`src/rtl/bdcmotor_channel_gen.sv`:
```
// Brushed DC motor channel: filtered quadrature tach counter with freezable snapshot, and a
// shadowed PWM with latched current limit, dead time and H-bridge steering. Define TACH_PERIOD_EN for the step-period output.
module bdcmotor_channel_gen #(
  parameter int COUNT_WIDTH  = 16,
  parameter int PWM_WIDTH    = 8,
  parameter int FILTER_DEPTH = 3,
  parameter int DT_WIDTH     = 4
) (
  input  logic                   clk,
  input  logic                   reset,
  input  logic                   filterce,
  input  logic                   freeze,
  input  logic                   invphase,
  input  logic [1:0]             tach,
  output logic [COUNT_WIDTH-1:0] count,
  output logic                   tacherr,
`ifdef TACH_PERIOD_EN
  output logic [COUNT_WIDTH-1:0] period,
`endif
  input  logic                   pwmcntce,
  input  logic                   pwmldce,
  input  logic [PWM_WIDTH-1:0]   wrtdata,
  input  logic                   invertpwm,
  input  logic                   enablepwm,
  input  logic                   run,
  input  logic                   dir,
  input  logic                   currentlimit,
  input  logic [DT_WIDTH-1:0]    deadtime,
  output logic [1:0]             pwmout,
  output logic [3:0]             pwmout4
);

  localparam logic [COUNT_WIDTH-1:0] CNT_ONE = 1;
  localparam logic [PWM_WIDTH-1:0]   PWM_ONE = 1;
  localparam logic [DT_WIDTH-1:0]    DT_ONE  = 1;

  // ---------------- tach path ----------------
  logic [1:0]                    sync1, sync2, filt;
  logic [FILTER_DEPTH-1:0][1:0]  fsr;
  logic [COUNT_WIDTH-1:0]        counter;
  logic                          freeze_d;
  logic                          agree, change, illegal, cnt_up, cnt_dn;
  logic [1:0]                    delta;

  // Gray position 00,01,11,10 -> 0,1,2,3 so a legal step is a +/-1 difference.
  function automatic logic [1:0] g2b(input logic [1:0] g);
    return {g[1], g[1] ^ g[0]};
  endfunction

  always_comb begin
    agree = 1'b1;
    for (int i = 1; i < FILTER_DEPTH; i++)
      if (fsr[i] != fsr[0]) agree = 1'b0;
    change  = agree && (fsr[0] != filt);
    delta   = g2b(fsr[0]) - g2b(filt);
    illegal = change && (delta == 2'd2);
    cnt_up  = change && (((delta == 2'd1) && !invphase) || ((delta == 2'd3) && invphase));
    cnt_dn  = change && (((delta == 2'd3) && !invphase) || ((delta == 2'd1) && invphase));
  end

  always_ff @(posedge clk or posedge reset) begin
    if (reset) begin
      sync1    <= 2'b00;
      sync2    <= 2'b00;
      fsr      <= '0;
      filt     <= 2'b00;
      counter  <= '0;
      count    <= '0;
      tacherr  <= 1'b0;
      freeze_d <= 1'b0;
    end else begin
      sync1    <= tach;
      sync2    <= sync1;
      if (filterce) fsr <= {fsr[FILTER_DEPTH-2:0], sync2};
      if (change) filt <= fsr[0];
      if (cnt_up)      counter <= counter + CNT_ONE;
      else if (cnt_dn) counter <= counter - CNT_ONE;
      if (!freeze) count <= counter;
      freeze_d <= freeze;
      if (illegal)                  tacherr <= 1'b1;
      else if (freeze && !freeze_d) tacherr <= 1'b0;
    end
  end

`ifdef TACH_PERIOD_EN
  logic [COUNT_WIDTH-1:0] per_cnt, per_lat;
  logic                   legal_step;
  assign legal_step = cnt_up || cnt_dn;

  always_ff @(posedge clk or posedge reset) begin
    if (reset) begin
      per_cnt <= '0;
      per_lat <= '0;
      period  <= '0;
    end else begin
      if (legal_step) begin
        per_lat <= per_cnt;
        per_cnt <= CNT_ONE;
      end else if (!(&per_cnt)) begin
        per_cnt <= per_cnt + CNT_ONE;
      end
      if (!freeze) period <= per_lat;
    end
  end
`endif

  // ---------------- PWM path ----------------
  logic [PWM_WIDTH-1:0] pwm_cnt, shadow, active;
  logic                 limit, dir_act, period_start, raw, drive;
  logic                 d_prev, dprev_n, hi_n, lo_n;
  logic [DT_WIDTH-1:0]  dt_cnt, dt_n;
  logic [1:0]           out2_q;
  logic [3:0]           out4_q;

  assign period_start = pwmcntce && (&pwm_cnt);
  assign raw          = (pwm_cnt < active) && !limit;
  assign drive        = run && raw;

  // Any change of the high-side request opens a gap of deadtime cycles with both sides off.
  always_comb begin
    dprev_n = d_prev;
    dt_n    = dt_cnt;
    hi_n    = d_prev;
    lo_n    = !d_prev;
    if (drive != d_prev) begin
      dprev_n = drive;
      if (deadtime == '0) begin
        hi_n = drive;
        lo_n = !drive;
        dt_n = '0;
      end else begin
        hi_n = 1'b0;
        lo_n = 1'b0;
        dt_n = deadtime;
      end
    end else if (dt_cnt != '0) begin
      dt_n = dt_cnt - DT_ONE;
      if (dt_cnt != DT_ONE) begin
        hi_n = 1'b0;
        lo_n = 1'b0;
      end
    end
  end

  always_ff @(posedge clk or posedge reset) begin
    if (reset) begin
      pwm_cnt <= '0;
      shadow  <= '0;
      active  <= '0;
      limit   <= 1'b0;
      dir_act <= 1'b0;
      d_prev  <= 1'b0;
      dt_cnt  <= '0;
      out2_q  <= 2'b00;
      out4_q  <= 4'b0000;
    end else begin
      if (pwmcntce) pwm_cnt <= pwm_cnt + PWM_ONE;
      if (pwmldce)  shadow  <= wrtdata;
      if (period_start) begin
        active  <= shadow;
        dir_act <= dir;
        limit   <= 1'b0;
      end else if (currentlimit && raw) begin
        limit   <= 1'b1;
      end
      d_prev <= dprev_n;
      dt_cnt <= dt_n;
      if (!enablepwm) begin
        out2_q <= 2'b00;
        out4_q <= 4'b0000;
      end else begin
        out2_q <= {hi_n, lo_n};
        out4_q <= dir_act ? {2'b01, hi_n, lo_n} : {hi_n, lo_n, 2'b01};
      end
    end
  end

  assign pwmout  = out2_q ^ {2{invertpwm}};
  assign pwmout4 = out4_q ^ {4{invertpwm}};

endmodule
```
`config.mk`:
```
export PLATFORM = asap7
export DESIGN_NAME = bdcmotor_channel_gen
export DESIGN_NICKNAME = d
export VERILOG_FILES = /design/src/rtl/bdcmotor_channel_gen.sv
export SDC_FILE = /design/constraint.sdc
export NUM_CORES = 1
export LEC_CHECK = 0
export CAP_MARGIN = 10
export CORE_MARGIN = 1.5
export CORE_UTILIZATION = 35
export CORNER = TC
export DETAILED_ROUTE_END_ITERATION = 12
export DONT_BUFFER_PORTS = 1
export HOLD_SLACK_MARGIN = 10.0
export SLEW_MARGIN = 10
export SYNTH_ARGS = -nofsm -noshare
export SYNTH_HDL_FRONTEND = slang
export SYNTH_SLANG_ARGS = --single-unit
```
`constraint.sdc`:
```
# times in ps, capacitances in fF
create_clock -name clk -period 440 [get_ports clk]
set_input_delay 66 -clock clk [delete_from_list [all_inputs] [get_ports clk]]
set_output_delay 66 -clock clk [all_outputs]
set_load 10 [all_outputs]
```
# ---- After elaboration in Yosys (flattened, before gate mapping)
# Index checks and enable logic that the tools add are counted.
dict set report totals {
  input_bits 26
  regBits 83
}
dict set report op_classes {
  reduce_logical 27
  eq_ne 8
  n_lt_le_gt_ge 1
  mux 22
  addsub 5
  n_bitwise 4
}
# op n
set ops {}
lappend ops {{16-bit two-way mux} 2}
lappend ops {{4-bit two-way mux} 5}
lappend ops {{16-bit by 1-bit adder with 16-bit output, second input constant} 1}
lappend ops {{16-bit by 1-bit subtractor with 16-bit output, second input constant} 1}
lappend ops {{1-bit two-way mux} 14}
lappend ops {{1-bit logical AND} 13}
lappend ops {{8-bit by 1-bit adder with 8-bit output, second input constant} 1}
lappend ops {{8-bit less-than comparator} 1}
lappend ops {{8-bit AND reduction} 1}
lappend ops {{2-bit nonzero test} 4}
lappend ops {{2-bit inequality test} 3}
lappend ops {{1-bit logical NOT} 5}
lappend ops {{2-bit == test, second input constant} 2}
lappend ops {{4-bit logical NOT} 1}
lappend ops {{4-bit by 1-bit inequality test with 1-bit output, second input constant} 1}
lappend ops {{4-bit nonzero test} 1}
lappend ops {{4-bit by 1-bit subtractor with 4-bit output, second input constant} 1}
lappend ops {{4-bit XOR} 1}
lappend ops {{2-bit by 1-bit == test with 1-bit output, second input constant} 1}
lappend ops {{1-bit logical OR} 2}
lappend ops {{2-bit two-way mux} 1}
lappend ops {{2-bit subtractor} 1}
lappend ops {{1-bit XOR} 2}
lappend ops {{2-bit XOR} 1}
lappend ops {{1-bit inequality test} 1}

# ---- Depth between registers and ports, before layout
# Gate-level depths: netlist (run 1).
dict set report depth {
  ltp_word 8
  ltp_mapped 15
  ltp_nobuf 13
}

# ---- Worst setup path before layout (run 1)
# Ideal clock, no wire load.
dict set report synth_path {
  path_kind {flip-flop to flip-flop}
  from {reg fsr[1] (netlist bit)}
  to {reg counter[10]}
  t_required_ps 421.2
  arrival_time_ps 450.2
  period_less_slack_ps 469.1
  stages_incl_launch_ff 16
  n_path_buf 2
  setup_slack_ps -29.1
  cell_sequence {DFFASRHQNx1 BUFx6f OR3x1 AO22x2 OR2x2 OR4x2 INVx3 BUFx12f FAx1 INVx1 AND2x2 AND3x1 AND4x1 INVx1 AO21x1 XNOR2x2}
}
dict set report synth_between {
  elab_chain_len 7
}
# element line
set synth_rtl {}
lappend synth_rtl {{start: declaration} 39} ;# logic [FILTER_DEPTH-1:0][1:0] fsr;
lappend synth_rtl {{start signal: assignment} 74} ;# if (filterce) fsr <= {fsr[FILTER_DEPTH-2:0], sync2};
lappend synth_rtl {{1-bit XOR} 47} ;# return {g[1], g[1] ^ g[0]};
lappend synth_rtl {{2-bit subtractor} 55} ;# delta = g2b(fsr[0]) - g2b(filt);
lappend synth_rtl {{2-bit by 1-bit == test with 1-bit output or 2-bit == test (tied branches)} {57, 58}}
lappend synth_rtl {{1-bit logical AND (on tied branches)} {57, 58}}
lappend synth_rtl {{1-bit logical OR (on tied branches)} {57, 58}}
lappend synth_rtl {{1-bit logical AND (on tied branches)} {57, 58}}
lappend synth_rtl {{16-bit two-way mux or 2-bit nonzero test (tied branches)} n/a}
lappend synth_rtl {{end signal: assignment} 76} ;# if (cnt_up) counter <= counter + CNT_ONE;
lappend synth_rtl {{end signal: assignment} 77} ;# else if (cnt_dn) counter <= counter - CNT_ONE;
lappend synth_rtl {{end: declaration} 40} ;# logic [COUNT_WIDTH-1:0] counter;
# Several ways; a longest one is shown, not always the timed one.
# A chain may end at the register's enable or synchronous reset.

# ---- Worst setup path in the final report (run 1)
dict set report layout_path {
  from {reg fsr[0] (netlist bit)}
  to {reg counter[10]}
}
# Same word-level chain as after synthesis.

==> results.md, run 1 <==
* Maximum VDD drop at ~2.6 mV
* DP Area at ~73 µm²
* Pleak at around 53 nW
* Vias per cell at a little over 6
* Die area at 285 µm²
* Placer's final routability congestion estimate at 0.526
* Die H at 16.9 µm
* Mapped Cells at roughly 470
* Max-cap violations at 0
* Post-synth ARST share at 1.00
* Critical path origin: fsr[0]
* Root Driver: BUFx4
* Gr ovfl total at 0
* Worst-path clk slew at between 20 and 30 ps
* Synth Warn # at 1
* R2r setup slk at around 0.55 ps
* Worst Min Path Start: tach[1]
* Final hold viol count at 0
* WHS Path Cells at 2
* Post-synthesis instance area at between 60 and 70 µm²
* DR WL/cell at between 1.5 and 2 µm
* Chip Width at 16.9 µm
* CTS sink count at 83
* PD cells at 9930 mW/mm²
* Max FO, Critical Path at 4
* Int Pwr at ~0.00047 W
* Rel. slew slack at 0.436
* Predominant post-synthesis flop cell: DFFASRHQNx1
* First-pass GRT wire length at about 2000 µm
* Vias in the first global route at about 4k
* Critical Path Sink Type: flip-flop
* Clk pwr share at 0.197
* Mapped Avg Cell Area at 0.145 µm²
* Worst skew pair latency at ~65 ps
* Share of layout cells above drive strength 1 at 0.305
* IO Port Bufs at 0
* Hold Path Sink: sync1[1]
* DRT Wirelength at around 1200 µm
* Reg-to-reg endpoint: counter[10]
* Crit Path Category: flip-flop to flip-flop
* DRT Pass-1 Iters at 4
* Number of setup violations in the final report at 0
* Core Box Area at 187 µm²
* Period utilization at 0.999
* I/O Pins at 49
* P_sw at 0.000297 W
* Startpoint Class: flip-flop
* Sw Share at 0.385
* Worst hold path class: input pin to flip-flop
* Clk_skew at 4.36 ps
* R2r startpoint: fsr[0]
* GRT Total Usage at 0.0525
* Seq/Total Area, Yosys at 0.466
* Pwr Total at ~0.00077 W
* Residual DRC at 0
* DP HPWL at 832 µm
* Worst hold slack at 15.5 ps
* Cell area after layout at between 70 and 80 µm²
* Starting Density at 0.362
* Layout overhead on the synthesized area at 15.1%
* RSZ-0062 raised after global routing: yes
* # H-tree levels at 3
* Nets@finish at about 600
* Slew Viols, Final at 0
* Gate power share at 0.377
* Status: complete, no violations
* Diode count at 0
* Critical Path RT at 488 ps
* Largest net degree at the start of global routing at 46
* Synth Register Bits at 83
* Antenna viol nets, final at 0
* Final setup TNS at 0 ps
* Longest Clk Path Bufs at 2
* Reg2Reg Depth at 14
* Crit path time final at between 400 and 500 ps
* Synth unique cells at 39
* CP arrival at approximately 500 ps
* Core Rows at 50
* CTS tree: built
* Worst Max-Slew Pin Slew at 181 ps
* Seq pwr share at 0.427
* Vias at roughly 4.2k
* CTS Buf Count at 9
* Fmax at approximately 2300 MHz
* Drt first-iter violations at between 150 and 200
[flip-flops by register name, summed over array words and instances, names as in the netlist, 4 cells and up]
| name | count |
|---|---|
| fsr | 6 |
| out4_q | 4 |
| counter | 16 |
| pwm_cnt | 8 |
| dt_cnt | 4 |
| active | 8 |
| count | 16 |
| shadow | 8 |
[metrics by stage]
step                      utilization  worst slack, ps  instances
final                           0.417            0.553        684
after global routing            0.417            -15.2        684
after CTS                       0.414            0.232        680
after detailed placement        0.393            -3.55        637
after global placement          0.393             2.31        637
after floorplan                     -            -27.9        548
[cells in the final DEF, fill, tap and decap left out, types with 10 or more instances in the layout]
cell type     n
BUFx2        26
DFFASRHQNx1  83
XNOR2x2      27
OA21x2       44
AO21x1       15
AND2x2       19
NOR2x1       17
AND4x1       10
TIEHIx1      83
OR4x1        14
NAND2x1      47
AND3x1       14
INVx1        69
OR3x1        20
BUFx3        19
[worst max-delay path by stage]
stage / endpoint / cells past startpoint
after global routing: counter[10] / 13
final: counter[10] / 14
after detailed placement: counter[10] / 13
after CTS: counter[10] / 13
after global placement: counter[10] / 13
after floorplan: counter[10] / 15
[kinds of logic (layout without fill, tap and decap cells)]
family                     after synthesis  count (layout)  synth area share
buffers and inverters                   98             134            0.0801
adders and majority gates                2               2           0.00497
AOI/OAI and AO/OA                       90              90             0.150
other                                    1              83          0.000648
xor gates and xnor gates                30              30            0.0719
DFF                                     83              83             0.466
and+or+nand+nor                        162             162             0.227
[layout make-up]
cell class | count | area (µm²)
Multi-Input combinational cell | 284 | 30.7
Clock buffer | 14 | 1.75
Tie cell | 83 | 3.63
Timing Repair Buffer | 47 | 3.92
Sequential cell | 83 | 31.5
Fill cell | 926 | 109
Tap cell | 100 | 2.92
Inverter | 71 | 3.15
Clock inverter | 2 | 0.175
[power groups by stage]
stage	Clock, W	Sequential, W	Combinational, W
after floorplan	0	0.000318	0.000271
after global placement	0	0.000334	0.000278
after detailed placement	0	0.000336	0.000281
after CTS	0.000155	0.000330	0.000291
after global routing	0.000162	0.000334	0.000306
final	0.000152	0.000329	0.000291
[synth_stat cells, types with 2 or more instances]
cell / n / area [µm²]
NOR2x1: 17 / 1.49
OAI21x1: 6 / 0.700
AND2x2: 19 / 1.66
AND5x1: 4 / 0.467
OR3x1: 20 / 1.75
OR2x2: 9 / 0.787
BUFx2: 24 / 1.75
AND3x1: 14 / 1.22
AO221x1: 5 / 0.729
DFFASRHQNx1: 83 / 31.5
OA211x2: 5 / 0.583
INVx1: 70 / 3.06
AO21x1: 15 / 1.31
OA21x2: 44 / 4.49
NAND2x1: 47 / 4.11
XNOR2x2: 27 / 4.33
AND4x1: 10 / 1.02
NAND3x1: 5 / 0.802
OA31x2: 2 / 0.437
AOI21x1: 6 / 0.700
XNOR2x1: 3 / 0.525
OR4x1: 14 / 1.43
[layer usage]
metal	GRT usage	up-vias	wire [µm]
M1	-	1661	-
M5	0.0183	0	41
M4	0.0186	31	84
M6	0	0	0
M3	0.0972	150	543
M2	0.124	2403	508
M7	0	-	0
[what timing repair did]
| action | CTS | global route |
|---|---|---|
| setup buffers | 5 | 1 |
| endpoints found under the setup margin | 3 | 4 |
| endpoints found under the hold margin | 28 | 3 |
| pin swaps | 4 | 1 |
| gates resized for setup | 0 | 1 |
| hold buffers | 22 | 3 |
[critical path, stage by stage (launching register included)]
cell and delay (ps):
DFFASRHQNx1 70, BUFx6f 26, OR3x1 29, AO22x2 27, OR2x2 24, OR4x2 46
INVx3 12, FAx1 20, INVx1 22, AND2x2 27, AND3x1 29, AND4x1 32
INVx1 8, AO21x1 21, XNOR2x2 28
No activity file was read; power rests on OpenSTA's default activity.
==> run 2: changes to the inputs <==
PLACE_DENSITY = 0.55   (was default)
==> run 2 against run 1 <==
Against the previous run:
- routed wire length increased by 0.26%
- critical path depth unchanged
- clock skew increased by 0.30 ps
- non-clock buffer count increased by 4
- register-to-register slack improved by 5 ps
==> results.md, run 2 (synthesis results as in run 1) <==
* Status: complete, no violations
* Gr ovfl total at 0
* # H-tree levels at 3
* Diode count at 0
* DRT Wirelength at 1180 µm
* Max FO, Critical Path at 6
* DP HPWL at about 840 µm
* RSZ-0062 raised after global routing: yes
* Crit Path Category: flip-flop to flip-flop
* DR WL/cell at 1.71 µm
* Chip Width at between 15 and 20 µm
* Fmax at about 2300 MHz
* Starting Density at 0.362
* Rel. slew slack at 0.591
* Period utilization at 0.988
* Nets@finish at 610
* Layout overhead on the synthesized area at 14.9%
* Crit-path slowest cell: DFFASRHQNx1
* I/O Pins at approximately 50
* Die H at between 15 and 20 µm
* Vias per cell at 6.16
* Critical Path Sink Type: flip-flop
* Final WS setup at 5.13 ps
* DRT Pass-1 Iters at 3
* Longest Clk Path Bufs at 2
* Worst Max-Slew Pin Slew at between 100 and 150 ps
* Worst-path clk slew at 27 ps
* Cell area after layout at roughly 78 µm²
* Vias at about 4.2k
* Most frequent cells in the layout: 83 x DFFASRHQNx1, 83 x TIEHIx1, 68 x INVx1
* Slew Viols, Final at 0
* Most frequent CP cell: INVx1
* Worst skew pair latency at approximately 65 ps
* Core Rows at 50
* Root Driver: BUFx4
* First-pass GRT wire length at around 1900 µm
* Core Box Area at 187 µm²
* Worst hold slack at around 19 ps
* CP Buf/Inv Count at 4
* Critical path's top delay family: simple AND/OR/NAND/NOR gates
* GRT Total Usage at 0.0522
* Maximum VDD drop at about 3.2 mV
* Largest net degree at the start of global routing at 57
* Residual DRC at 0
* Critical-path cell list: BUFx3 > OR3x1 > AO22x2 > OR2x2 > OR4x2 > INVx3 > FAx1 > INVx1 > AND2x2 > AND3x1 > AND4x1 > INVx1 > AO21x1 > XNOR2x2
* Critical Path RT at about 490 ps
* Clk_skew at roughly 4.7 ps
* Crit path time final at 435 ps
* CP arrival at approximately 480 ps
* Worst hold path class: input pin to flip-flop
* PD cells at about 10000 mW/mm²
* Share of layout cells above drive strength 1 at 0.310
* DP Area at between 70 and 80 µm²
* Pwr Total at about 0.00076 W
* Antenna viol nets, final at 0
* Biggest regs: count (16), counter (16)
* Max-cap violations at 0
* Number of setup violations in the final report at 0
* Pleak at about 53 nW
* Die area at about 290 µm²
* Vias in the first global route at 4035
* CTS Buf Count at 9
* CTS tree: built
* Max incr delay on CP at between 50 and 60 ps
* Final hold viol count at 0
* Drt first-iter violations at between 70 and 80
* Placer's final routability congestion estimate at approximately 0.55
* Pre-CTS setup slack at -2.51 ps
* Startpoint Class: flip-flop
* CTS sink count at between 80 and 90
* IO Port Bufs at 0
-- run 2: changes by cell type in the layout (fill, tap and decap cells not counted), sizes merged --
cell | before | now
BUF | 61 | 62
INV | 73 | 76
-- run 2: power by group --
| group | switching [W] | internal, W | total (W) |
|---|---|---|---|
| logic | 0.000163 | 0.000131 | 0.000294 |
| clock network | 0.0000800 | 0.0000542 | 0.000134 |
| registers | 0.0000591 | 0.000269 | 0.000328 |
-- run 2: metrics by stage --
| stage | TNS, ps | utilization | instances |
|---|---|---|---|
| detailed placement | -2.51 | 0.394 | 639 |
| global placement | -0.0449 | 0.394 | 639 |
| global route | -28.5 | 0.416 | 688 |
| finish | 0 | 0.416 | 688 |
| floorplan | -88.5 | - | 548 |
| CTS | -2.26 | 0.414 | 684 |
-- run 2: worst min-delay path, cell delays in order --
cell     delay, ps
INVx1            8
OAI21x1          8
AND2x2          18
-- run 2: cell type report --
class / instances / area (µm²)
sequential: 83 / 31.5
tie: 83 / 3.63
inverter: 71 / 3.16
multi-input combinational: 284 / 30.6
fill: 948 / 109
clock inverter: 5 / 0.437
timing repair buffer: 51 / 4.17
clock buffer: 11 / 1.20
tap: 100 / 2.92
-- run 2: final timing paths --
| check | cells past startpoint | start | slack (ps) | endpoint |
|---|---|---|---|---|
| max reg2reg | 14 | fsr[1] | 5 | counter[10] |
| min in group asynchronous | 2 | reset | 25 | count[11] |
| min | 3 | pwmcntce | 19 | pwm_cnt[1] |
| max | 14 | fsr[1] | 5 | counter[10] |
| min reg2reg | 1 | sync1[1] | 47 | sync2[1] |
| max in group asynchronous | 3 | reset | 305 | shadow[3] |
-- run 2: timing repair --
item | 4_1_cts | 5_1_grt
resized for setup | 0 | 1
endpoints found under the setup margin | 3 | 4
pin swaps | 5 | 2
hold buffers | 25 | 3
endpoints found under the hold margin | 59 | 3
setup buffers | 4 | 1
-- run 2: layer usage --
layer	vias up	global-route usage	routed length (µm)
M7	-	0	0
M6	0	0	0
M5	0	0.0165	37
M4	28	0.0225	95
M3	153	0.0970	538
M2	2391	0.120	507
M1	1669	-	-
==> run 3: changes to the inputs <==
CORE_UTILIZATION = 33   (was 35)
PLACE_DENSITY = 0.53   (was 0.55)
==> run 3 against run 2 <==
Against the previous run:
- via count fell by 0.54%
- highest routed layer unchanged
- routed wire length shrank 0.51%
- sequential share of layout area up 0.16 points
- sequential power hardly changed
- critical path depth is the same
- cell area is 0.39% lower
- total power decreased by 1.3%
- largest cell class unchanged
- non-clock buffer count down 6
- setup slack lost 1.2 ps
==> results.md, run 3 (synthesis results as in run 1) <==
* Critical Path Sink Type: flip-flop
* Antenna viol nets, final at 0
* Placer's final routability congestion estimate at around 0.55
* Max-cap violations at 0
* Starting Density at 0.337
* CTS Buf Count at 9
* Final core utilization at 0.386
* I/O Pins at a little under 50
* Post-Layout Cell Count at 684
* Reg2Reg Depth at 14
* Fillcell total at ~1000
* Final setup TNS at 0 ps
* Largest net degree at the start of global routing at 52
* CP arrival at slightly below 500 ps
* Final hold viol count at 0
* CTS sink count at between 80 and 90
* M4 Usage GRT at 0.0207
* Period utilization at 0.991
* Vias at around 4.2k
* Int Pwr at between 0.0004 and 0.0005 W
* Final WS setup at just under 4 ps
* Crit path time final at roughly 440 ps
* P_sw at just under 0.0003 W
* Critical Path RT at roughly 500 ps
* Diode count at 0
* DRT Wirelength at roughly 1200 µm
* PD cells at roughly 9700 mW/mm²
* Seq pwr share at 0.439
* Nets@finish at between 600 and 700
* Fmax at between 2000 and 2500 MHz
* Status: complete, no violations
* Share of layout cells above drive strength 1 at 0.302
* GR peak layer: M2
* Residual DRC at 0
* Worst-path clk slew at around 26 ps
* Pre-CTS setup slack at -8.86 ps
* Vias per cell at ~6.2
* Worst Max-Slew Pin Slew at ~150 ps
* Layout overhead on the synthesized area at 14.4%
* Most frequent cells in the layout: 83 x DFFASRHQNx1, 83 x TIEHIx1, 68 x INVx1
* Drt first-iter violations at 76
* First-pass GRT wire length at slightly below 2000 µm
* FF+latch area at between 30 and 40 µm²
* Max FO, Critical Path at 7
* Longest Clk Path Bufs at 2
* Gate power share at 0.391
* Crit Path Category: flip-flop to flip-flop
* Critical-path cell list: BUFx6f > AND2x2 > OA211x2 > AO21x1 > OR4x2 > INVx3 > FAx1 > INVx1 > AND2x2 > AND3x1 > AND4x1 > INVx1 > AO21x1 > XNOR2x2
* Rel. slew slack at 0.536
* Max incr delay on CP at 63 ps
* Gr ovfl total at 0
* RSZ-0062 raised after global routing: yes
* Pleak at ~52 nW
* Cell area after layout at between 70 and 80 µm²
* Number of setup violations in the final report at 0
* # H-tree levels at 3
* Clk pwr share at 0.170
* Worst hold path class: input pin to async pin
* Multi-input logic area at 30.7 µm²
* DP HPWL at between 800 and 900 µm
* Clk_skew at roughly 4.3 ps
* Die area at approximately 300 µm²
* IO Port Bufs at 0
* GRT Total Usage at 0.0494
* Root Driver: BUFx4
* Biggest regs: count (16), counter (16)
* Sw Share at 0.399
* Chip Width at 17.3 µm
* Die H at 17.3 µm
* Worst skew pair latency at between 60 and 70 ps
* DR WL/cell at approximately 1.7 µm
* Vias in the first global route at around 4.2k
* DRT Pass-1 Iters at 2
* M3 GRT Util at 0.0916
* Placed cell count at 645
* Startpoint Class: flip-flop
* M2 Use GR at 0.114
* Maximum VDD drop at between 2 and 2.5 mV
* Core Rows at between 50 and 60
* DP Area at ~74 µm²
* Crit-path slowest cell: DFFASRHQNx1
* Core Box Area at approximately 200 µm²
* Slew Viols, Final at 0
* CTS tree: built
-- run 3: cell count changes in the layout (fill, tap and decap cells not counted), sizes merged --
cell  previous run  this run
INV             76        75
BUF             62        55
-- run 3: layout make-up --
| cell class | count | area share |
|---|---|---|
| clock buffer | 10 | 0.0142 |
| clock inverter | 4 | 0.00434 |
| inverter | 71 | 0.0409 |
| multi-input combinational | 284 | 0.398 |
| sequential | 83 | 0.407 |
| tap | 104 | 0.0392 |
| tie | 83 | 0.0470 |
| timing repair buffer | 45 | 0.0494 |
-- run 3: stage by stage --
step           hold WS (ps)  power (W)
3_3_place_gp           47.2   0.000616
3_5_place_dp           48.5   0.000618
5_1_grt                10.0   0.000775
6_report               12.0   0.000747
4_1_cts                10.3   0.000752
2_1_floorplan          46.6   0.000590
-- run 3: what timing repair did --
item / 4_1_cts / 5_1_grt
setup buffers: 3 / 0
pin swaps: 2 / 7
hold buffers: 22 / 0
setup endpoints to repair: 4 / 4
resized for setup: 0 / 4
hold endpoints to repair: 31 / 0
-- run 3: final timing paths --
| path | from | endpoint | slack (ps) |
|---|---|---|---|
| setup / recovery | fsr[1] | counter[10] | 4 |
| hold / removal | reset | out2_q[1] | 12 |
| setup reg to reg | fsr[1] | counter[10] | 4 |
| hold reg to reg | sync1[0] | sync2[0] | 47 |
| max in group asynchronous | reset | limit | 314 |
| min in group clk | deadtime[0] | dt_cnt[0] | 13 |
-- run 3: critical path: cells and delay by family, from the launching register on --
kind | cells | cell delay (ps)
buffers and inverters | 4 | 68
XOR/XNOR | 1 | 28
flip-flops | 1 | 63
AO/OA/AOI/OAI | 3 | 77
adder cells (fa/ha/maj) | 1 | 21
AND/OR/NAND/NOR | 5 | 160
-- run 3: metal layers --
metal  wire length, µm  vias up
M3                 536      176
M7                   0        -
M2                 501     2356
M5                  41        0
M4                  94       32
M6                   0        0
M1                   -     1654
-- run 3: power groups by stage --
stage	logic (W)	clock network [W]	registers, W
2_1_floorplan	0.000271	0	0.000318
3_3_place_gp	0.000282	0	0.000334
4_1_cts	0.000293	0.000131	0.000328
3_5_place_dp	0.000284	0	0.000335
5_1_grt	0.000307	0.000136	0.000333
6_report	0.000292	0.000127	0.000328
